This design was run with a modified .lib file in place of the original IHP SG13G2 PDK's. Gate delays, capacitances and power were changed (see the excerpt below), so these are not the results of the original IHP SG13G2. The PDK's .lef, .gds and wire RC files are unchanged.

[config.mk]
export PLATFORM = ihp-sg13g2
export DESIGN_NAME = mem_cmd_splitter
export DESIGN_NICKNAME = d
export VERILOG_FILES = /design/src/rtl/mem_cmd_splitter.sv
export SDC_FILE = /design/constraint.sdc
export NUM_CORES = 1
export LEC_CHECK = 0
export ABC_AREA = 1
export BUFFER_PORTS_ARGS = -buffer_cell sg13g2_buf_1
export CORE_ASPECT_RATIO = 1.4
export CORE_MARGIN = 20
export CORE_UTILIZATION = 23
export DETAILED_ROUTE_END_ITERATION = 6
export LIB_FILES = /design/modified/sg13g2_stdcell_typ_1p20V_25C.lib
export PLACE_DENSITY_LB_ADDON = 0.05
export SETUP_SLACK_MARGIN = 0.2
export SLEW_MARGIN = 25
export SYNTH_ARGS = -nofsm -noshare
export SYNTH_HDL_FRONTEND = slang
export SYNTH_SLANG_ARGS = --single-unit
[constraint.sdc]
create_clock -name clk -period 11.9 [get_ports clk]
set_clock_uncertainty 0.1 [all_clocks]
set_input_delay 2.38 -clock clk [delete_from_list [all_inputs] [get_ports clk]]
set_output_delay 2.38 -clock clk [all_outputs]
set_load 0.005 [all_outputs]
[src/rtl/mem_cmd_splitter.sv]
// mem_cmd_splitter: splits arbitrary-length memory commands into sub-commands
// that never exceed MAX_BURST_BYTES and never cross a BOUNDARY_BYTES boundary.
// Tracks split parents in a small count FIFO and merges per-sub statuses
// into one status per parent (error OR, sub count saturated at 127).
module mem_cmd_splitter #(
  parameter int ADDR_WIDTH      = 64,
  parameter int LEN_WIDTH       = 32,
  parameter int MAX_BURST_BYTES = 4096,
  parameter int BOUNDARY_BYTES  = 4096,
  parameter int TRACK_DEPTH     = 16
) (
  input  logic                  clk,
  input  logic                  rst,
  input  logic                  s_cmd_valid,
  output logic                  s_cmd_ready,
  input  logic [ADDR_WIDTH-1:0] s_cmd_address,
  input  logic [LEN_WIDTH-1:0]  s_cmd_length,
  output logic                  m_cmd_valid,
  input  logic                  m_cmd_ready,
  output logic [ADDR_WIDTH-1:0] m_cmd_address,
  output logic [LEN_WIDTH-1:0]  m_cmd_length,
  input  logic                  s_sts_valid,
  output logic                  s_sts_ready,
  input  logic [7:0]            s_sts_data,
  output logic                  m_sts_valid,
  input  logic                  m_sts_ready,
  output logic [7:0]            m_sts_data,
  output logic                  busy
);

  // Length arithmetic is one bit wider than LEN_WIDTH so that a full
  // boundary window (BOUNDARY_BYTES) never wraps during comparison.
  localparam int CW = LEN_WIDTH + 1;
  localparam int PW = (TRACK_DEPTH > 1) ? $clog2(TRACK_DEPTH) : 1;
  localparam int OW = PW + 2;

  typedef enum logic [0:0] {IDLE, SPLIT} state_t;

  state_t                state_q, state_d;
  logic [ADDR_WIDTH-1:0] cur_addr_q, cur_addr_d;
  logic [LEN_WIDTH-1:0]  rem_q, rem_d;
  logic [LEN_WIDTH-1:0]  sub_cnt_q, sub_cnt_d;
  logic                  m_cmd_valid_q, m_cmd_valid_d;
  logic [LEN_WIDTH-1:0]  m_cmd_length_q, m_cmd_length_d;
  logic                  s_cmd_ready_q, s_cmd_ready_d;
  logic                  push_q, push_d;
  logic [LEN_WIDTH-1:0]  push_cnt_q, push_cnt_d;

  logic [LEN_WIDTH-1:0]  fifo_mem [2**PW];
  logic [PW-1:0]         wr_ptr_q, wr_ptr_d;
  logic [PW-1:0]         rd_ptr_q, rd_ptr_d;
  logic [PW:0]           count_q, count_d;
  logic [LEN_WIDTH-1:0]  done_cnt_q, done_cnt_d;
  logic                  err_acc_q, err_acc_d;
  logic                  m_sts_valid_q, m_sts_valid_d;
  logic [7:0]            m_sts_data_q, m_sts_data_d;
  logic                  run_q, run_d;

  logic                  fifo_empty;
  logic [LEN_WIDTH-1:0]  head_cnt;
  logic                  complete;
  logic                  pop;
  logic                  sts_hs;
  logic [OW-1:0]         occ_d;
  logic                  unused_sts_bits;

  // Sub-command length: min(remaining, max burst, bytes left in the window).
  function automatic logic [LEN_WIDTH-1:0] sub_len(input logic [ADDR_WIDTH-1:0] a,
                                                   input logic [LEN_WIDTH-1:0]  r);
    logic [CW-1:0] room;
    logic [CW-1:0] l;
    room = CW'(BOUNDARY_BYTES) - CW'(a & ADDR_WIDTH'(BOUNDARY_BYTES - 1));
    l    = {1'b0, r};
    if (CW'(MAX_BURST_BYTES) < l) l = CW'(MAX_BURST_BYTES);
    if (room < l) l = room;
    return l[LEN_WIDTH-1:0];
  endfunction

  assign unused_sts_bits = ^s_sts_data[6:0];

  assign s_cmd_ready   = s_cmd_ready_q;
  assign m_cmd_valid   = m_cmd_valid_q;
  assign m_cmd_address = cur_addr_q;
  assign m_cmd_length  = m_cmd_length_q;
  assign m_sts_valid   = m_sts_valid_q;
  assign m_sts_data    = m_sts_data_q;

  // Splitter FSM: accept a parent, then emit one registered sub-command per handshake.
  always_comb begin
    state_d        = state_q;
    cur_addr_d     = cur_addr_q;
    rem_d          = rem_q;
    sub_cnt_d      = sub_cnt_q;
    m_cmd_valid_d  = m_cmd_valid_q;
    m_cmd_length_d = m_cmd_length_q;
    push_d         = 1'b0;
    push_cnt_d     = push_cnt_q;
    case (state_q)
      IDLE: begin
        if (s_cmd_valid && s_cmd_ready_q) begin
          cur_addr_d = s_cmd_address;
          rem_d      = s_cmd_length;
          sub_cnt_d  = '0;
          if (s_cmd_length != '0) begin
            state_d        = SPLIT;
            m_cmd_valid_d  = 1'b1;
            m_cmd_length_d = sub_len(s_cmd_address, s_cmd_length);
          end else begin
            // Zero-length parent still gets a status, with a count of 0.
            push_d     = 1'b1;
            push_cnt_d = '0;
          end
        end
      end
      SPLIT: begin
        if (m_cmd_ready) begin
          cur_addr_d = cur_addr_q + ADDR_WIDTH'(m_cmd_length_q);
          rem_d      = rem_q - m_cmd_length_q;
          sub_cnt_d  = sub_cnt_q + LEN_WIDTH'(1);
          if (rem_d == '0) begin
            state_d       = IDLE;
            m_cmd_valid_d = 1'b0;
            push_d        = 1'b1;
            push_cnt_d    = sub_cnt_d;
          end else begin
            m_cmd_length_d = sub_len(cur_addr_d, rem_d);
          end
        end
      end
      default: state_d = IDLE;
    endcase
  end

  // Status collector: count sub-statuses, merge errors, retire the FIFO head when complete.
  always_comb begin
    fifo_empty    = (count_q == '0);
    head_cnt      = fifo_mem[rd_ptr_q];
    complete      = !fifo_empty && (done_cnt_q == head_cnt);
    pop           = complete && !m_sts_valid_q;
    s_sts_ready   = run_q && !m_sts_valid_q && !complete;
    sts_hs        = s_sts_valid && s_sts_ready;
    wr_ptr_d      = wr_ptr_q + PW'(push_q);
    rd_ptr_d      = rd_ptr_q + PW'(pop);
    count_d       = count_q + (PW+1)'(push_q) - (PW+1)'(pop);
    done_cnt_d    = done_cnt_q;
    err_acc_d     = err_acc_q;
    m_sts_valid_d = m_sts_valid_q;
    m_sts_data_d  = m_sts_data_q;
    run_d         = 1'b1;
    if (pop) begin
      m_sts_valid_d = 1'b1;
      m_sts_data_d  = {err_acc_q, (head_cnt > LEN_WIDTH'(127)) ? 7'd127 : head_cnt[6:0]};
      done_cnt_d    = '0;
      err_acc_d     = 1'b0;
    end else begin
      if (m_sts_valid_q && m_sts_ready) m_sts_valid_d = 1'b0;
      if (sts_hs) begin
        done_cnt_d = done_cnt_q + LEN_WIDTH'(1);
        err_acc_d  = err_acc_q | s_sts_data[7];
      end
    end
  end

  // Parent ready for the next cycle; pending pushes count as occupied slots.
  always_comb begin
    occ_d         = OW'(count_d) + OW'(push_d);
    s_cmd_ready_d = (state_d == IDLE) && (occ_d < OW'(TRACK_DEPTH));
  end

  // busy also covers the one cycle between the last sub and its FIFO push.
  assign busy = (state_q == SPLIT) || push_q || !fifo_empty ||
                (done_cnt_q != '0) || m_sts_valid_q;

  // State registers; reset drops every pre-reset parent and status.
  always_ff @(posedge clk or posedge rst) begin
    if (rst) begin
      state_q        <= IDLE;
      cur_addr_q     <= '0;
      rem_q          <= '0;
      sub_cnt_q      <= '0;
      m_cmd_valid_q  <= 1'b0;
      m_cmd_length_q <= '0;
      s_cmd_ready_q  <= 1'b0;
      push_q         <= 1'b0;
      push_cnt_q     <= '0;
      wr_ptr_q       <= '0;
      rd_ptr_q       <= '0;
      count_q        <= '0;
      done_cnt_q     <= '0;
      err_acc_q      <= 1'b0;
      m_sts_valid_q  <= 1'b0;
      m_sts_data_q   <= '0;
      run_q          <= 1'b0;
    end else begin
      state_q        <= state_d;
      cur_addr_q     <= cur_addr_d;
      rem_q          <= rem_d;
      sub_cnt_q      <= sub_cnt_d;
      m_cmd_valid_q  <= m_cmd_valid_d;
      m_cmd_length_q <= m_cmd_length_d;
      s_cmd_ready_q  <= s_cmd_ready_d;
      push_q         <= push_d;
      push_cnt_q     <= push_cnt_d;
      wr_ptr_q       <= wr_ptr_d;
      rd_ptr_q       <= rd_ptr_d;
      count_q        <= count_d;
      done_cnt_q     <= done_cnt_d;
      err_acc_q      <= err_acc_d;
      m_sts_valid_q  <= m_sts_valid_d;
      m_sts_data_q   <= m_sts_data_d;
      run_q          <= run_d;
    end
  end

  // Tracking FIFO storage; validity is carried by the pointers and count.
  always_ff @(posedge clk) begin
    if (push_q) fifo_mem[wr_ptr_q] <= push_cnt_q;
  end

endmodule
[ihp-sg13g2_excerpts/config.mk]
# From ihp-sg13g2/config.mk (excerpt)
# The design's config.mk overrides what is set with ?=.
export DONT_USE_CELLS += \
sg13g2_lgcp_1 \
sg13g2_sighold \
sg13g2_slgcp_1 \
sg13g2_dfrbp_2
export MIN_ROUTING_LAYER    ?= Metal2
export MAX_ROUTING_LAYER    ?= Metal5
[ihp-sg13g2_excerpts/tech.lef]
# From ihp-sg13g2/lef/sg13g2_tech.lef (excerpt)
LAYER Metal2
  TYPE ROUTING ;
  DIRECTION VERTICAL ;
  PITCH 0.48 ;
  WIDTH 0.20 ;
END Metal2
LAYER Metal3
  TYPE ROUTING ;
  DIRECTION HORIZONTAL ;
  PITCH 0.42 ;
  WIDTH 0.20 ;
END Metal3
LAYER Metal4
  TYPE ROUTING ;
  DIRECTION VERTICAL ;
  PITCH 0.48 ;
  WIDTH 0.20 ;
END Metal4
LAYER Metal5
  TYPE ROUTING ;
  DIRECTION HORIZONTAL ;
  PITCH 0.42 ;
  WIDTH 0.20 ;
END Metal5
# From ihp-sg13g2/lef/sg13g2_stdcell.lef (excerpt)
SITE CoreSite
  CLASS CORE ;
  SIZE 0.48 BY 3.78 ;
END CoreSite
[ihp-sg13g2_excerpts/setRC.tcl]
# From ihp-sg13g2/setRC.tcl (excerpt)
# Resistance in kohm and capacitance in pF, per um of wire. Final timing uses extracted values instead.
set_layer_rc -layer Metal2 -resistance 2.53519E-03 -capacitance 1.69121E-04
set_layer_rc -layer Metal3 -resistance 1.54329E-03 -capacitance 1.82832E-04
set_layer_rc -layer Metal4 -resistance 6.31424E-04 -capacitance 1.66454E-04
set_layer_rc -layer Metal5 -resistance 6.84051E-04 -capacitance 8.57431E-05
set_wire_rc -signal -resistance 2.07259E-03 -capacitance 1.73072E-04
set_wire_rc -clock -resistance 2.48603E-03 -capacitance 1.44812E-04
[ihp-sg13g2_excerpts/modified/cells.lib]
/* modified .lib (not the original values) */
/* An excerpt, not the whole library; the values are the modified ones that the flow read. It holds,
   for a selection of cell families, the type with the most instances after synthesis of run 1. It
   also covers part of the worst setup path after synthesis of run 1. Some of that path's arcs have
   their delay table, with only the index points near the path's slews and loads. Where several
   tables fit an arc's edges, the slowest sets its delay; tables that set no delay on this path are
   left out. The other tables are samples, cut to their first index points. Other cells, attributes
   and tables are omitted. */
/* /design/modified/sg13g2_stdcell_typ_1p20V_25C.lib (modified) */
library (sg13g2_stdcell_typ_1p20V_25C) {
  delay_model : table_lookup;
  capacitive_load_unit (1,pf);
  leakage_power_unit : "1pW";
  time_unit : "1ns";
  voltage_unit : "1V";
  nom_voltage : 1.2;
  power_lut_template (POWER_7x7ds1) {
    variable_1 : input_transition_time;
    variable_2 : total_output_net_capacitance;
  }
  lu_table_template (TIMING_DELAY_7x7ds1) {
    variable_1 : input_net_transition;
    variable_2 : total_output_net_capacitance;
  }
  power_lut_template (passive_POWER_7x1ds1) {
    variable_1 : input_transition_time;
  }
  cell (sg13g2_a21oi_1) {
    area : 9.072;
    cell_leakage_power : 177.439;
    pin (Y) {
      direction : "output";
      function : "!((A1*A2)+B1)";
      max_capacitance : 0.3;
      timing () {
        related_pin : "A2";
        timing_sense : negative_unate;
        timing_type : combinational;
        cell_rise (TIMING_DELAY_7x7ds1) {
          index_1 ("0.0186, 0.0966");
          index_2 ("0.001, 0.0234, 0.039");
          values ( \
            "0.0406597, 0.137974, 0.204831", \
            "0.0615121, 0.162531, 0.229492" \
          );
        }
      }
    }
    pin (A1) {
      direction : "input";
      capacitance : 0.00250155;
    }
    pin (A2) {
      direction : "input";
      capacitance : 0.00253108;
    }
    pin (B1) {
      direction : "input";
      capacitance : 0.00238898;
    }
  }
  cell (sg13g2_and2_1) {
    area : 9.072;
    cell_leakage_power : 97.7031;
    pin (X) {
      direction : "output";
      function : "(A*B)";
      max_capacitance : 0.3;
    }
    pin (A) {
      direction : "input";
      capacitance : 0.00183064;
    }
    pin (B) {
      direction : "input";
      capacitance : 0.00182601;
    }
  }
  cell (sg13g2_and4_1) {
    area : 14.5152;
    pin (X) {
      direction : "output";
      function : "(A*B*C*D)";
      max_capacitance : 0.3;
      timing () {
        related_pin : "B";
        timing_sense : positive_unate;
        timing_type : combinational;
        cell_rise (TIMING_DELAY_7x7ds1) {
          index_1 ("0.0186, 0.0966");
          index_2 ("0.001, 0.0234");
          values ( \
            "0.0995147, 0.164422", \
            "0.122496, 0.187625" \
          );
        }
      }
    }
    pin (A) {
      direction : "input";
      capacitance : 0.00170623;
    }
    pin (B) {
      direction : "input";
      capacitance : 0.00179697;
    }
    pin (C) {
      direction : "input";
      capacitance : 0.00179366;
    }
    pin (D) {
      direction : "input";
      capacitance : 0.00179939;
    }
  }
  cell (sg13g2_buf_1) {
    area : 7.2576;
    cell_leakage_power : 89.3568;
    pin (X) {
      direction : "output";
      function : "A";
      max_capacitance : 0.3;
      timing () {
        related_pin : "A";
        timing_sense : positive_unate;
        timing_type : combinational;
        cell_rise (TIMING_DELAY_7x7ds1) {
          index_1 ("0.0186, 0.0966, 0.174");
          index_2 ("0.001, 0.0234, 0.039");
          values ( \
            "0.0323056, 0.0749548, 0.103279", \
            "0.0539333, 0.0969982, 0.125369", \
            "0.0674622, 0.111006, 0.139323" \
          );
        }
      }
    }
    pin (A) {
      direction : "input";
      capacitance : 0.00160701;
    }
  }
  cell (sg13g2_dfrbpq_1) {
    area : 48.9888;
    cell_leakage_power : 740.248;
    pin (Q) {
      direction : "output";
      function : "IQ";
      max_capacitance : 0.3;
      timing () {
        related_pin : "CLK";
        timing_sense : non_unate;
        timing_type : rising_edge;
        cell_rise (TIMING_DELAY_7x7ds1) {
          index_1 ("0.0186, 0.0966");
          index_2 ("0.001, 0.0234");
          values ( \
            "0.12036, 0.170598", \
            "0.14929, 0.199971" \
          );
        }
      }
    }
    pin (CLK) {
      direction : "input";
      capacitance : 0.00199417;
      internal_power () {
        rise_power (passive_POWER_7x1ds1) {
          index_1 ("0.0186, 0.0966");
          values ( \
            "0.0108259, 0.0104473" \
          );
        }
      }
    }
    pin (D) {
      direction : "input";
      capacitance : 0.00102213;
    }
    pin (RESET_B) {
      direction : "input";
      capacitance : 0.0036624;
    }
    ff (IQ,IQN) {
      clear : "RESET_B'";
      clocked_on : "CLK";
      next_state : "D";
    }
  }
  cell (sg13g2_inv_1) {
    area : 5.4432;
    cell_leakage_power : 81.9042;
    pin (Y) {
      direction : "output";
      function : "!(A)";
      max_capacitance : 0.3;
      timing () {
        related_pin : "A";
        timing_sense : negative_unate;
        timing_type : combinational;
        cell_rise (TIMING_DELAY_7x7ds1) {
          index_1 ("0.0186, 0.0966");
          index_2 ("0.001, 0.0234");
          values ( \
            "0.0230325, 0.0950845", \
            "0.0446134, 0.142664" \
          );
        }
      }
    }
    pin (A) {
      direction : "input";
      capacitance : 0.00194987;
    }
  }
  cell (sg13g2_mux2_1) {
    area : 18.144;
    cell_leakage_power : 322.704;
    pin (X) {
      direction : "output";
      function : "(!S*A0)+(S*A1)";
      max_capacitance : 0.3;
      timing () {
        related_pin : "A0";
        timing_sense : positive_unate;
        timing_type : combinational;
        cell_rise (TIMING_DELAY_7x7ds1) {
          index_1 ("0.0186, 0.0966, 0.174");
          index_2 ("0.001, 0.0234");
          values ( \
            "0.093315, 0.176728", \
            "0.135262, 0.219067", \
            "0.163806, 0.248666" \
          );
        }
      }
    }
    pin (A0) {
      direction : "input";
      capacitance : 0.00236347;
    }
    pin (A1) {
      direction : "input";
      capacitance : 0.00245192;
    }
    pin (S) {
      direction : "input";
      capacitance : 0.00429276;
    }
  }
  cell (sg13g2_nand2_1) {
    area : 7.2576;
    cell_leakage_power : 89.3702;
    pin (Y) {
      direction : "output";
      function : "!(A*B)";
      max_capacitance : 0.3;
      internal_power () {
        related_pin : "B";
        rise_power (POWER_7x7ds1) {
          index_1 ("0.0186, 0.0966");
          index_2 ("0.001, 0.0234, 0.039");
          values ( \
            "0.00151534, 0.00162995, 0.00161078", \
            "0.00139683, 0.0015242, 0.00152824" \
          );
        }
      }
    }
    pin (A) {
      direction : "input";
      capacitance : 0.00210673;
    }
    pin (B) {
      direction : "input";
      capacitance : 0.00217403;
    }
  }
  cell (sg13g2_nand2b_1) {
    area : 9.072;
    pin (Y) {
      direction : "output";
      function : "!(!A_N*B)";
      max_capacitance : 0.3;
      timing () {
        related_pin : "B";
        timing_sense : negative_unate;
        timing_type : combinational;
        cell_fall (TIMING_DELAY_7x7ds1) {
          index_1 ("0.0186, 0.0966");
          index_2 ("0.001, 0.0234");
          values ( \
            "0.03142, 0.10998", \
            "0.0507704, 0.139412" \
          );
        }
      }
    }
    pin (A_N) {
      direction : "input";
      capacitance : 0.00163679;
    }
    pin (B) {
      direction : "input";
      capacitance : 0.00220852;
    }
  }
  cell (sg13g2_nor2_1) {
    area : 7.2576;
    cell_leakage_power : 91.2159;
    pin (Y) {
      direction : "output";
      function : "!(A+B)";
      max_capacitance : 0.3;
      timing () {
        related_pin : "B";
        timing_sense : negative_unate;
        timing_type : combinational;
        cell_fall (TIMING_DELAY_7x7ds1) {
          index_1 ("0.0186, 0.0966");
          index_2 ("0.001, 0.0234");
          values ( \
            "0.0208418, 0.0700536", \
            "0.0410367, 0.113792" \
          );
        }
      }
    }
    pin (A) {
      direction : "input";
      capacitance : 0.00288865;
    }
    pin (B) {
      direction : "input";
      capacitance : 0.00277311;
    }
  }
  cell (sg13g2_o21ai_1) {
    area : 9.072;
    cell_leakage_power : 173.497;
    pin (Y) {
      direction : "output";
      function : "!((A1+A2)*B1)";
      max_capacitance : 0.3;
      timing () {
        related_pin : "B1";
        timing_sense : negative_unate;
        timing_type : combinational;
        when : "(!A1 * A2)";
        cell_rise (TIMING_DELAY_7x7ds1) {
          index_1 ("0.0186, 0.0966, 0.174");
          index_2 ("0.001, 0.0234");
          values ( \
            "0.0233281, 0.0924381", \
            "0.0444929, 0.131058", \
            "0.0556359, 0.163271" \
          );
        }
      }
      internal_power () {
        related_pin : "B1";
        rise_power (POWER_7x7ds1) {
          index_1 ("0.0186, 0.0966");
          index_2 ("0.001, 0.0234");
          values ( \
            "0.00217494, 0.00283448", \
            "0.00197797, 0.00253137" \
          );
        }
      }
    }
    pin (A1) {
      direction : "input";
      capacitance : 0.00236009;
    }
    pin (A2) {
      direction : "input";
      capacitance : 0.00233842;
    }
    pin (B1) {
      direction : "input";
      capacitance : 0.00224674;
    }
  }
  cell (sg13g2_or2_1) {
    area : 9.072;
    cell_leakage_power : 87.3202;
    pin (X) {
      direction : "output";
      function : "(A+B)";
      max_capacitance : 0.3;
      timing () {
        related_pin : "A";
        timing_sense : positive_unate;
        timing_type : combinational;
        cell_rise (TIMING_DELAY_7x7ds1) {
          index_1 ("0.0186, 0.0966, 0.174");
          index_2 ("0.001, 0.0234, 0.039");
          values ( \
            "0.0377657, 0.0819685, 0.111069", \
            "0.0626654, 0.107219, 0.136354", \
            "0.078723, 0.123859, 0.152967" \
          );
        }
      }
    }
    pin (A) {
      direction : "input";
      capacitance : 0.00224656;
    }
    pin (B) {
      direction : "input";
      capacitance : 0.00209038;
    }
  }
  cell (sg13g2_tiehi) {
    area : 7.2576;
    cell_leakage_power : 46.4529;
    pin (L_HI) {
      direction : "output";
      function : "1";
    }
  }
  cell (sg13g2_xnor2_1) {
    area : 14.5152;
    cell_leakage_power : 286.307;
    pin (Y) {
      direction : "output";
      function : "!(A^B)";
      max_capacitance : 0.3;
      timing () {
        related_pin : "A";
        timing_sense : non_unate;
        timing_type : combinational;
        cell_rise (TIMING_DELAY_7x7ds1) {
          index_1 ("0.0186, 0.0966");
          index_2 ("0.001, 0.0234, 0.039");
          values ( \
            "0.041885, 0.14354, 0.212787", \
            "0.0630921, 0.168309, 0.237837" \
          );
        }
      }
    }
    pin (A) {
      direction : "input";
      capacitance : 0.00421634;
    }
    pin (B) {
      direction : "input";
      capacitance : 0.00381623;
    }
  }
}
The following results are with the modified .lib, not the original.
# Word-level counts from Yosys, hierarchy flattened
# Memory sizes are Yosys's and may differ from the RTL's.
# Index checks and enable logic that the tools add are counted.
# word_totals
inputBits	110
register_bits	252
memories	1
ramBits	512
word_cells	123
# mem_list
memory	words	word_bits	read_ports	rd_ports_with_merged_regs	wr	line	rtl
fifo_mem	16	32	1	0	1	49	logic [LEN_WIDTH-1:0] fifo_mem [2**PW];
# op_classes
bitwise_logic	3
n_eq_ne	7
n_reduce_logical	25
add_sub_neg	11
magnitude_cmp	6
mux	53
# op_table
operator	count
32-bit 2-to-1 mux	18
32-bit case mux with 2 select lines	4
33-bit 2-to-1 mux	6
64-bit 2-to-1 mux	2
64-bit case mux with 2 select lines	1
33-bit < comparator	2
32-bit by 1-bit adder with 32-bit output (second input constant)	2
64-bit by 32-bit adder with 64-bit output	1
13-bit by 32-bit < comparator with 1-bit output (first input constant)	2
32-bit nonzero test	2
32-bit equality test	1
32-bit by 7-bit greater-than comparator with 1-bit output (second input constant)	1
32-bit zero test	1
32-bit subtractor	1
13-bit by 12-bit subtractor with 14-bit output (first input constant)	2
1-bit 2-to-1 mux	18
4-bit AND reduction	3
2-bit inequality test (second input constant)	5
4-bit by 1-bit adder with 4-bit output	2
1-bit logical AND	8
7-bit 2-to-1 mux	1
5-bit by 1-bit adder with 6-bit output	1
6-bit by 5-bit < comparator with 1-bit output (second input constant)	1
1-bit case mux with 2 select lines	3
10 further kinds	17

# Logic depth before layout (Yosys ltp)
# Gate-level depths: netlist of run 1.
# logic_depth
word_depth	11
mapped_depth	45
depth_no_buf	44

# Worst setup path after synthesis of run 1
# Ideal clock, no wire load.
# synth_path
path_kind	input to register
startpoint	in s_cmd_length[14]
endpoint	reg m_cmd_length_q[2] (netlist: m_cmd_length[2])
cell_stages	24
arrival_time_ps	3779
path_buffers	5
slack_ps	7930
path_cell_list	nor4_1 and2_1 and4_1 buf_1 nand2_1 buf_1 inv_1 buf_1 nand3_1 o21ai_1 a21oi_1 a21o_1 a221oi_1 nor2_1 o21ai_1 a221oi_1 o21ai_1 nand2_1 buf_1 inv_1 buf_1 nand2b_1 a21oi_1 a21oi_1
# synth_via
elab_chain_cells	10
elab_cells_between_ends	13
classes_between	order compare: 2; eq/ne: 1; mux: 8; reduce/logical: 2
# synth_rtl
item	line	rtl
start, declared	17	input logic [LEN_WIDTH-1:0] s_cmd_length,
13-bit by 32-bit < comparator with 1-bit output	74	if (CW'(MAX_BURST_BYTES) < l) l = CW'(MAX_BURST_BYTES);
32-bit 2-to-1 mux	74	
33-bit 2-to-1 mux	104	if (s_cmd_length != '0) begin
33-bit 2-to-1 mux	100	if (s_cmd_valid && s_cmd_ready_q) begin
33-bit 2-to-1 mux	98	case (state_q)
33-bit < comparator	75	if (room < l) l = room;
32-bit 2-to-1 mux	75	
32-bit 2-to-1 mux	104	
32-bit 2-to-1 mux	100	
32-bit case mux with 2 select lines	98	
end signal, assigned	200	m_cmd_length_q <= m_cmd_length_d;
end, declared	44	logic [LEN_WIDTH-1:0] m_cmd_length_q, m_cmd_length_d;
# Parallel ways exist; a longest one is shown, timed or not. The select of a mux whose other input is x is not followed.
# A chain may end at the register's enable or synchronous reset.

# Worst setup path after layout of run 1
# layout_path
startpoint	reg rd_ptr_q[2]
endpoint	out s_sts_ready
# layout_via
elab_chain_cells	5
# layout_rtl
item	line	rtl
start, declared	51	logic [PW-1:0] rd_ptr_q, rd_ptr_d;
start signal, assigned	205	rd_ptr_q <= rd_ptr_d;
memory 16 x 32 bit	-	
32-bit equality test	138	complete = !fifo_empty && (done_cnt_q == head_cnt);
1-bit logical AND	138	
1-bit zero test	140	s_sts_ready = run_q && !m_sts_valid_q && !complete;
1-bit logical AND	140	
end, declared	23	output logic s_sts_ready,
# No other way between the ends.

# Cells and area after synthesis of run 1, for the excerpt's cell types
# synth_cells_by_type
lib_cell	count	total_area_um2
o21ai_1	1023	9280.7
nand2_1	938	6807.6
dfrbpq_1	745	36496.7
buf_1	501	3636.1
inv_1	403	2193.6
a21oi_1	341	3093.6
nor2_1	219	1589.4
nand2b_1	119	1079.6
xnor2_1	87	1262.8
mux2_1	66	1197.5
and2_1	15	136.1
and4_1	1	14.5
or2_1	1	9.1
tiehi	1	7.3
types not in the excerpt (21)	586	6047.0
all cells	5046	72851.4

# Cell delays on the worst setup path before layout of run 1
# Ideal clock, no wire load.
# synth_path_start
path_kind	input to register
input_arrival_ns	2.3800
# synth_path_arcs
lib_cell	pins	edges	in_slew_ns	fanout	load_pF	arc_delay_ns	out_arrival_ns
nor4_1	A -> Y	fall -> rise	0.0000	1	0.0019	0.1141	2.4941
and2_1	B -> X	rise -> rise	0.0899	1	0.0018	0.0793	2.5734
and4_1	B -> X	rise -> rise	0.0189	1	0.0016	0.1014	2.6748
buf_1	A -> X	rise -> rise	0.0268	2	0.0043	0.0408	2.7156
nand2_1	A -> Y	rise -> fall	0.0183	1	0.0016	0.0270	2.7426
buf_1	A -> X	fall -> fall	0.0184	4	0.0100	0.0487	2.7913
inv_1	A -> Y	fall -> rise	0.0264	4	0.0080	0.0487	2.8400
buf_1	A -> X	rise -> rise	0.0468	10	0.0217	0.0797	2.9196
nand3_1	A -> Y	rise -> fall	0.0631	1	0.0022	0.0548	2.9744
o21ai_1	B1 -> Y	fall -> rise	0.0425	1	0.0025	0.0347	3.0091
a21oi_1	A1 -> Y	rise -> fall	0.0569	1	0.0021	0.0436	3.0527
a21o_1	B1 -> X	fall -> fall	0.0299	1	0.0024	0.0732	3.1260
a221oi_1	B1 -> Y	fall -> rise	0.0193	1	0.0028	0.0830	3.2090
nor2_1	B -> Y	rise -> fall	0.0787	1	0.0022	0.0400	3.2490
o21ai_1	A2 -> Y	fall -> rise	0.0253	1	0.0024	0.0632	3.3123
a221oi_1	B1 -> Y	rise -> fall	0.0551	1	0.0022	0.0487	3.3610
o21ai_1	A2 -> Y	fall -> rise	0.0509	1	0.0021	0.0701	3.4311
nand2_1	A -> Y	rise -> fall	0.0560	1	0.0016	0.0363	3.4675
buf_1	A -> X	fall -> fall	0.0244	3	0.0060	0.0439	3.5114
inv_1	A -> Y	fall -> rise	0.0189	4	0.0087	0.0480	3.5594
buf_1	A -> X	rise -> rise	0.0482	10	0.0228	0.0823	3.6416
nand2b_1	B -> Y	rise -> fall	0.0660	1	0.0025	0.0488	3.6905
a21oi_1	A2 -> Y	fall -> rise	0.0287	1	0.0026	0.0502	3.7407
a21oi_1	A2 -> Y	rise -> fall	0.0400	1	0.0010	0.0383	3.7790
# synth_path_end
arrival_time_ns	3.7790
t_required_ns	11.7088
slack_ns	7.9298

The following results are with the modified .lib, not the original.
==> reports/results.txt, run 1 <==
Min Clock Period, post-route - 5.39 ns
Seq/Total Area, Yosys - 50.1%
Final Hold Viols - 0
Post-synth top cells - o21ai_1, nand2_1, dfrbpq_1
Hold wc startpoint - fifo_mem[11][29]
Drt first pass iters - 4
Slew margin rel. - 80.1%
Worst Slack Setup Final - 6.51 ns
Clock transition at the registers of the reported paths - 0.02 ns
Type of the most critical hold path - flip-flop to flip-flop
H-tree depth - 4
Post-CTS resize count - 0
Port Buf Inserts - 192
Arrival time worst endpoint - 2.91 ns
Post-CTS Hold Fix Bufs - 0
Die ar. - 364000 um^2
Outcome - finished with violations
Die Span Y - 706 um
Pleak - 12200 nW
Starting DRT DRC Count - 1430
Routability cong. - 0.530
Pwr dens - 79.6 nW/um^2
Clock root buffer - buf_16
Drc violations - 0
Number of synthesized register bits - 745
Antenna violations before repair - 2
CTS tree - built
CP Max Fanout - 8
Number of global-route vias before repair - 36200
Vias per std cell - 5.91
Initial Util - 23.2%
Clock Path Buffers - 3
R2R Setup Slk - 7.85 ns
Share of layout cells above drive strength 1 - 2.80%
# IOs - 219
Synth warn - 1
WL per Instance - 34.5 um
Final setup TNS - 0 ns
Vias - 34800
Fillers - 21900
Share of Yosys cell area claimed by the top area cell type - 50.1%
TritonCTS buffer count - 111
Pins over their fanout limit - 1
Most common cell in the netlist - o21ai_1
Largest net degree at the start of global routing - 17
Multi-input logic area - 30100 um^2
Final setup fails - 0
Clock Sink Count - 745
Worst Setup End Kind - output pin
Global route overflow - 0
WL final - 203 mm
Maximum vdd ir drop - 1.98 mV
Number of diodes - 0
DPL Wire Length - 160 mm
RR Endpoint - s_cmd_ready
Hold Path Stages - 2
Top FF cell, synth - dfrbpq_1
DIE WIDTH - 516 um
Largest area contributor in the netlist - dfrbpq_1
Routed Antenna Nets - 0
Part of the cycle the worst path needs - 45.3%
WHS Endpoint - fifo_mem[11][29]
Post-CTS setup buffer count - 0
Num rows - 175
Tapcell count - 0
Critical Path RT - 9.42 ns
First-pass GRT wire length - 291 mm
Max-Cap Viols - 0
Failing checks - fanout limit
Gate Count Post-Synth - 5046
Worst reg2reg path depth - 24
Worst-Margin Slew - 0.499 ns
Pins Over Slew Limit - 0
Reg2reg start - rd_ptr_q[2]
Crit path kind - flip-flop to output pin
Synth Cell Area - 72900 um^2
Pre-CTS WS - 6.55 ns
Netlist cell types - 35
Crit start category - flip-flop
Final Core Density - 26.5%
Total Routing Usage GR - 7.12%
Fmax - 185 MHz
RSZ-0062 raised after global routing - false
Worst-Skew Late Latency - 0.22 ns
Total Nets Final - 5993
Area Growth Syn to Fin - 14.2%
Final hold slack - 0.110 ns
Area contributors post-synth - dfrbpq_1, o21ai_1, nand2_1, buf_1, a21oi_1
FF+latch area - 36500 um^2
Syn Area/Cell - 14.4 um^2
Core area - 314000 um^2
routing by layer:
metal	wire length (um)	track usage, %	share of wire (%)
Metal2	112000	17.7	55
Metal3	88500	11.3	44
Metal4	2590	0.0169	1.3
Metal5	0	0	0
registers in the layout (all words and copies together), names as in the netlist:
| signal | count |
|---|---|
| count_q | 5 |
| done_cnt_q | 32 |
| err_acc_q | 1 |
| fifo_mem | 512 |
| m_cmd_address | 64 |
| m_cmd_length | 13 |
| m_cmd_valid | 1 |
| m_sts_data | 8 |
| m_sts_valid | 1 |
| push_cnt_q | 32 |
| push_q | 1 |
| rd_ptr_q | 4 |
| rem_q | 32 |
| run_q | 1 |
| s_cmd_ready | 1 |
| state_q | 1 |
| sub_cnt_q | 32 |
| wr_ptr_q | 4 |
through the flow:
| step | power (W) | area [um^2] | instances |
|---|---|---|---|
| after floorplan | 0.00443 | 76700 | 5576 |
| after global placement | 0.00478 | 78000 | 5770 |
| after detailed placement | 0.00477 | 78000 | 5770 |
| after global routing | 0.00696 | 83200 | 5885 |
| after CTS | 0.00669 | 83200 | 5885 |
| final | 0.00662 | 83200 | 5885 |
worst max-delay path, stage by stage, from the launching register on:
cell and delay, ns:
dfrbpq_1 0.23, inv_1 0.32, buf_1 0.18, buf_1 0.12
buf_1 0.12, buf_1 0.13, nand2b_1 0.07, nand3_1 0.04
o21ai_1 0.05, a21oi_1 0.05, o21ai_1 0.06, nand2_1 0.14
inv_1 0.09, nand2_1 0.10, nand2_1 0.06, nor2_1 0.08
nand4_1 0.13, nor4_1 0.17, nand3_1 0.11, nor3_1 0.28
nor3_1 0.09, buf_1 0.06
power breakdown:
group | switching [W] | total (W) | internal [W]
Clock | 0.000680 | 0.00189 | 0.00119
Sequential | 0.000106 | 0.00371 | 0.00360
Combinational | 0.000614 | 0.00102 | 0.000409
cell usage in the layout, fill, tap and decap left out, types with 6 or more instances in the layout:
cell type  netlist  final
o21ai_1       1023   1023
nand2_1        938    938
dfrbpq_1       745    745
buf_1          501    717
tiehi            1    513
inv_1          403    403
a21oi_1        341    341
nand3_1        221    221
nor2_1         219    219
nand2b_1       119    119
buf_16           0    113
xnor2_1         87     87
nor3_1          70     70
mux2_1          66     66
nand4_1         54     54
a21o_1          47     47
nor4_1          38     38
nor2b_1         26     26
xor2_1          23     23
nor2_2          21     21
tielo            1     19
and2_1          15     15
nand2_2         14     14
inv_4           10     11
a22oi_1         10     10
and3_1           9      9
a221oi_1         9      9
nand3b_1         6      6
how the worst max path moves through the flow:
stage	startpoint	to	slack, ns	depth (start not counted)
3_5_place_dp	rd_ptr_q[2]	s_sts_ready	6.55	19
4_1_cts	rd_ptr_q[2]	s_sts_ready	6.19	19
3_3_place_gp	rd_ptr_q[2]	s_sts_ready	6.50	19
5_1_grt	rd_ptr_q[2]	s_sts_ready	5.98	19
2_1_floorplan	rst	count_q[0]	6.19	1
6_report	rd_ptr_q[2]	s_sts_ready	6.51	21
cell families after synthesis:
family | synth area share [%]
compound gates | 18.2
xor+xnor | 2.19
buf+inv | 8.52
flops | 50.1
mux | 1.64
other cells | 0.0199
simple gates | 19.4
layout make-up:
type	count	share of cell area (%)
inverters	415	2.79
flip-flops and latches	745	43.9
clock buffers	114	6.19
clock inverters	1	0.0131
repair buffers	717	6.26
tie cells	532	4.64
multi-input cells	3361	36.2
(Power assumes the default switching activity.)
==> run 2, diff against run 1 <==
==> constraint.sdc (replaced) <==
create_clock -name clk -period 4.9 [get_ports clk]
set_clock_uncertainty 0.1 [all_clocks]
set_input_delay 0.98 -clock clk [delete_from_list [all_inputs] [get_ports clk]]
set_output_delay 0.98 -clock clk [all_outputs]
set_load 0.005 [all_outputs]
The following results are with the modified .lib, not the original.
==> run 2 against run 1 <==
  * The flow still finishes with violations (fanout limit)
  * Hold slack barely moved
  * Global-route usage barely moved
  * Sequential power rose by 140%
  * Wire length rose by 0.56%
  * Worst setup slack got worse by 5.4 ns
  * Critical path depth fell by 4
  * First-iteration DRC count rose by 0.70%
  * Largest cell class unchanged
==> reports/results.txt, run 2 (synthesized netlist as in run 1, its figures left out) <==
Maximum vdd ir drop - 7.36 mV (+270%)
Worst-Skew Late Latency - 0.21 ns (about the same)
Clock root buffer - buf_16
Failing checks - fanout limit
Clock Sink Count - 745 (unchanged)
Post-CTS Hold Fix Bufs - 0 (unchanged)
H-tree depth - 4 (unchanged)
Antenna violations before repair - 2 (unchanged)
Worst reg2reg path depth - 24 (unchanged)
Largest register FFs - 512 (unchanged)
Tapcell count - 0 (unchanged)
DIE WIDTH - 516 um (unchanged)
Final setup fails - 0 (unchanged)
Vias - 34700 (-0.089%)
Pins Over Slew Limit - 0 (unchanged)
Drt first pass iters - 5 (+1)
Post-CTS setup buffer count - 0 (unchanged)
Share of layout cells above drive strength 1 - 2.87% (+0.070 points)
Num rows - 175 (unchanged)
Largest net degree at the start of global routing - 17 (unchanged)
Arrival time worst endpoint - 2.68 ns (-0.23 ns)
TritonCTS buffer count - 111 (unchanged)
Design area - 83200 um^2 (about the same)
WL per Instance - 34.7 um (+0.61%)
Pwr dens - 193 nW/um^2 (+140%)
Max-Cap Viols - 0 (unchanged)
First-pass GRT wire length - 293 mm (+0.68%)
Fillers - 21800 (-0.41%)
Pins over their fanout limit - 1 (unchanged)
Total Nets Final - 5989 (-0.067%)
Drc violations - 0 (unchanged)
Area Growth Syn to Fin - 14.1% (about the same)
Starting DRT DRC Count - 1440 (+0.70%)
Part of the cycle the worst path needs - 76.7%
Final Hold Viols - 0 (unchanged)
Most frequent cells in the layout - o21ai_1, nand2_1, dfrbpq_1
Number of global-route vias before repair - 36200 (+0.12%)
Pleak - 12200 nW (+0.11%)
Biggest register - fifo_mem
DP Area - 78000 um^2 (about the same)
Wire length on Metal2 - 112 mm (+0.25%)
CTS tree - built
CP Max Fanout - 7 (-1)
Worst Setup End Kind - output pin
Hold Path Stages - 2 (unchanged)
Slowest CP cell - inv_1
Crit start category - flip-flop
Post-CTS resize count - 0 (unchanged)
# IOs - 219 (unchanged)
Type of the most critical hold path - flip-flop to flip-flop
WL final - 204 mm (+0.56%)
Die ar. - 364000 um^2 (unchanged)
Global route overflow - 0 (unchanged)
Routability cong. - 0.529 (-0.13%)
WL Metal3 - 89.1 mm (+0.68%)
Length of routed Metal4 wiring - 2.81 mm (+8.2%)
Worst-Margin Slew - 0.521 ns (+0.0225 ns)
Vias per std cell - 5.90 (about the same)
Critical Path RT - 3.82 ns (-5.60 ns)
Die Span Y - 706 um (unchanged)
Core area - 314000 um^2 (unchanged)
Clock transition at the registers of the reported paths - 0.02 ns (about the same)
Fmax - 266 MHz
Slew margin rel. - 79.2% (-0.90 points)
Initial Util - 23.2% (unchanged)
Max stage delay on crit path - 0.32 ns (about the same)
Total Routing Usage GR - 7.17% (+0.050 points)
Routed Antenna Nets - 0 (unchanged)
Pwr Total - 0.0161 W (+140%)
Crit path kind - flip-flop to output pin
DPL Wire Length - 162 mm (+0.93%)
Clock Path Buffers - 3 (unchanged)
RSZ-0062 raised after global routing - false
Outcome - finished with violations
Worst path cell trace - inv_1 -> buf_1 -> buf_1 -> buf_1 -> buf_1 -> nor2_1 -> o21ai_1 -> o21ai_1 -> nand2_1 -> inv_1 -> nand2_1 -> nand2_1 -> nor3_1 -> nand4_1 -> nor3_1 -> nor3_1 -> buf_1
Commonest non-fill, non-tap cell in the layout - o21ai_1
Port Buf Inserts - 192 (unchanged)
Min Clock Period, post-route - 3.76 ns
Most frequent CP cell - buf_1
Final setup TNS - 0 ns (unchanged)
==> run 2: power by group <==
part	internal [W]	switching, W	total (W)
sequential	0.00875	0.000262	0.00901
clock	0.00290	0.00164	0.00456
combinational	0.000993	0.00150	0.00249
==> run 2: per-stage QoR <==
step / cells / util, % / setup WS [ns] / hold slack, ns
after floorplan: 5576 / - / 0.593 / 0.0980
after global placement: 5766 / 24.8 / 0.964 / 0.105
after detailed placement: 5766 / 24.8 / 1.05 / 0.108
after CTS: 5881 / 26.5 / 0.839 / 0.112
after global routing: 5881 / 26.5 / 0.648 / 0.117
final: 5882 / 26.5 / 1.14 / 0.110
==> run 2: critical path, delay by kind of cell, from the launching register on <==
| kind | cells | cell delay [ns] |
|---|---|---|
| and+or+nand+nor | 8 | 1.01 |
| AOI/OAI and AO/OA | 2 | 0.16 |
| buffers and inverters | 7 | 1.05 |
| DFF | 1 | 0.24 |
==> run 2: path summary, 6_finish.rpt <==
kind	start	end	slack [ns]
max in group asynchronous	rst	sub_cnt_q[2]	2.93
min in group asynchronous	rst	push_cnt_q[27]	0.95
max	rd_ptr_q[2]	s_sts_ready	1.14
min	fifo_mem[5][20]	fifo_mem[5][20]	0.11
max reg2reg	rd_ptr_q[2]	done_cnt_q[24]	1.22
min reg2reg	fifo_mem[5][20]	fifo_mem[5][20]	0.11
==> run 2: area by class of cell <==
cell class              instances  area (um^2)  area share [%]
flip-flops and latches        745        36500            43.9
diodes                          1         5.44         0.00655
inverters                     415         2320            2.79
multi-input cells            3361        30100            36.2
repair buffers                713         5180            6.23
clock buffers                 114         5150            6.19
tie cells                     532         3860            4.64
clock inverters                 1         10.9          0.0131
==> run 2: routing by layer <==
layer	track usage, %	share of wire [%]
Metal2	17.8	55
Metal3	11.4	44
Metal4	0.0270	1.4
Metal5	0	0.016
==> run 3, diff against run 2 <==
==> constraint.sdc (replaced) <==
create_clock -name clk -period 3.7 [get_ports clk]
set_clock_uncertainty 0.1 [all_clocks]
set_input_delay 0.74 -clock clk [delete_from_list [all_inputs] [get_ports clk]]
set_output_delay 0.74 -clock clk [all_outputs]
set_load 0.005 [all_outputs]
The following results are with the modified .lib, not the original.
==> run 3 against run 2 <==
  * The flow still finishes with violations (fanout limit)
  * Worst setup slack lost 0.54 ns
  * Critical path depth grew 2
  * Sequential cell count is the same
  * Wire length grew 2.0%
  * Utilization grew 0.14 points
  * Clock power grew 33%
  * Combinational power grew 33%
  * Sequential power grew 32%
  * Sequential share of layout area shrank 0.23 points
  * Via count grew 1.3%
==> reports/results.txt, run 3 (synthesized netlist as in run 1, its figures left out) <==
WL Metal3 - 90.6 mm (+1.6%)
Min Clock Period, post-route - 3.11 ns
Metal2 GRT Util - 18.0% (+0.25 points)
DIE WIDTH - 516 um (unchanged)
Final Hold Viols - 0 (unchanged)
Maximum vdd ir drop - 4.37 mV (-41%)
Total Nets Final - 6032 (+0.72%)
Part of the cycle the worst path needs - 83.9%
Final setup TNS - 0 ns (unchanged)
Routability cong. - 0.529 (about the same)
Crit start category - flip-flop
Die ar. - 364000 um^2 (unchanged)
Share of layout cells above drive strength 1 - 3.41% (+0.54 points)
Clock transition at the registers of the reported paths - 0.01 ns (about the same)
R2R Setup Slk - 0.63 ns (-0.59 ns)
Largest register FFs - 512 (unchanged)
CP Max Fanout - 8 (+1)
Num rows - 175 (unchanged)
Die Span Y - 706 um (unchanged)
Vias per std cell - 5.93 (+0.45%)
Wire length on Metal2 - 114 mm (+1.9%)
Drt first pass iters - 5 (unchanged)
Crit path kind - flip-flop to output pin
Critical Path RT - 2.86 ns (-0.96 ns)
WL per Instance - 35.1 um (+1.1%)
Drc violations - 0 (unchanged)
Length of routed Metal4 wiring - 3.28 mm (+17%)
Clock Path Buffers - 3 (unchanged)
Global route overflow - 0 (unchanged)
DPL Wire Length - 164 mm (+1.4%)
Most frequent CP cell - buf_1
Starting DRT DRC Count - 1341 (-6.9%)
Clk network pwr share - 28.5% (about the same)
Pins over their fanout limit - 2 (+1)
Worst-Margin Slew - 0.380 ns (-0.141 ns)
Routed Antenna Nets - 0 (unchanged)
GR Util Metal4 - 0.0876% (+0.061 points)
# IOs - 219 (unchanged)
Outcome - finished with violations
GR peak layer - Metal2
Commonest non-fill, non-tap cell in the layout - o21ai_1
Sw Pwr - 0.00452 W (+33%)
Final setup fails - 0 (unchanged)
Pleak - 12200 nW (-0.24%)
Fmax - 322 MHz
RSZ-0062 raised after global routing - false
CTS tree - built
Max-Cap Viols - 0 (unchanged)
Net Sw Frac - 21.2% (+0.044 points)
Most frequent cells in the layout - o21ai_1, nand2_1, dfrbpq_1
Flop pwr share - 56.0% (about the same)
Core area - 314000 um^2 (unchanged)
Antenna violations before repair - 3 (+1)
Final hold slack - 0.109 ns (-0.00102 ns)
Vias - 35200 (+1.3%)
Pins Over Slew Limit - 0 (unchanged)
Clock root buffer - buf_16
Max stage delay on crit path - 0.19 ns (-0.13 ns)
Gate power share - 15.5% (about the same)
Number of global-route vias before repair - 36700 (+1.4%)
Port Buf Inserts - 192 (unchanged)
Tapcell count - 0 (unchanged)
First-pass GRT wire length - 299 mm (+1.9%)
Pint - 0.0168 W (+33%)
Worst path cell trace - buf_2 -> buf_2 -> buf_1 -> buf_1 -> buf_1 -> mux2_1 -> a21oi_1 -> o21ai_1 -> nand3_1 -> nand2_1 -> inv_1 -> nand2_1 -> nand2_1 -> nor3_1 -> nand4_1 -> nor3_1 -> buf_1 -> nor3_1 -> buf_1
Total Routing Usage GR - 7.32% (+0.15 points)
Area Growth Syn to Fin - 14.8%
Clock Sink Count - 745 (unchanged)
Worst Setup End Kind - output pin
WL final - 208 mm (+2.0%)
Initial Util - 23.2% (unchanged)
Worst-Skew Late Latency - 0.22 ns (about the same)
Arrival time worst endpoint - 2.27 ns (-0.41 ns)
Failing checks - fanout limit
Largest net degree at the start of global routing - 17 (unchanged)
TritonCTS buffer count - 111 (unchanged)
H-tree depth - 4 (unchanged)
Pwr Total - 0.0213 W (+33%)
Slew margin rel. - 84.8% (+5.6 points)
Type of the most critical hold path - flip-flop to flip-flop
Slowest CP cell - dfrbpq_2
Pwr dens - 255 nW/um^2 (+32%)
Post-CTS Hold Fix Bufs - 0 (unchanged)
Metal3 Resource Use GR - 11.7% (+0.30 points)
Biggest register - fifo_mem
[run 3: changes by cell type in the layout (fill, tap and decap cells not counted), moves of 4 or more]
cell | before | now
buf_1 | 709 | 731
buf_2 | 4 | 25
antennanp | 1 | 6
nand2_2 | 14 | 18
nand2_1 | 938 | 934
[run 3: stage by stage]
step / cells / utilization, % / area [um^2] / setup WS, ns
after floorplan: 5576 / - / 76700 / 1.14
after global placement: 5802 / 24.9 / 78300 / 0.136
after detailed placement: 5802 / 24.9 / 78300 / 0.217
after CTS: 5917 / 26.5 / 83500 / 0.223
after global routing: 5924 / 26.6 / 83600 / 0.187
final: 5930 / 26.6 / 83600 / 0.595
[run 3: final timing paths]
kind / to / cells past startpoint / startpoint
max: s_sts_ready / 19 / rd_ptr_q[2]
min: fifo_mem[4][16] / 2 / fifo_mem[4][16]
max reg2reg: m_cmd_length[5] / 42 / m_cmd_length[0]
min reg2reg: fifo_mem[4][16] / 2 / fifo_mem[4][16]
max in group asynchronous: rd_ptr_q[2] / 9 / rst
min in group asynchronous: m_cmd_address[3] / 2 / rst
[run 3: power by group through the flow]
| stage | clock (W) | combinational, W | sequential (W) |
|---|---|---|---|
| finish | 0.00606 | 0.00331 | 0.0119 |
| global route | 0.00655 | 0.00388 | 0.0120 |
| CTS | 0.00623 | 0.00339 | 0.0119 |
| detailed placement | 0 | 0.00338 | 0.0120 |
| global placement | 0 | 0.00341 | 0.0120 |
| floorplan | 0 | 0.00243 | 0.0118 |
[run 3: routing by layer]
layer   part of all wire, %  vias to the layer above
Metal5               0.0043                        -
Metal4                  1.6                        2
Metal3                   44                      363
Metal2                   55                    16400
Metal1                    -                    18400
[run 3: area by class of cell]
cell class	count	area (um^2)
sequential	745	36500
inverter	415	2330
clock inverter	1	5.44
timing repair buffer	756	5530
tie	532	3860
multi-input combinational	3361	30200
clock buffer	114	5170
antenna	6	32.7
fill	21900	231000
[run 3: timing repair]
action	in CTS	in global routing
gates resized for setup	1	16
cloned	0	0
setup endpoints to repair	2	28
pin swaps	0	3
setup buffers	0	7
[run 3: worst max-delay path, delay by kind of cell (launching register included)]
family | cells | cell delay, ns
buffers and inverters | 8 | 0.82
AND/OR/NAND/NOR | 8 | 0.80
flip-flops | 1 | 0.19
multiplexers | 1 | 0.15
AO/OA/AOI/OAI | 2 | 0.08
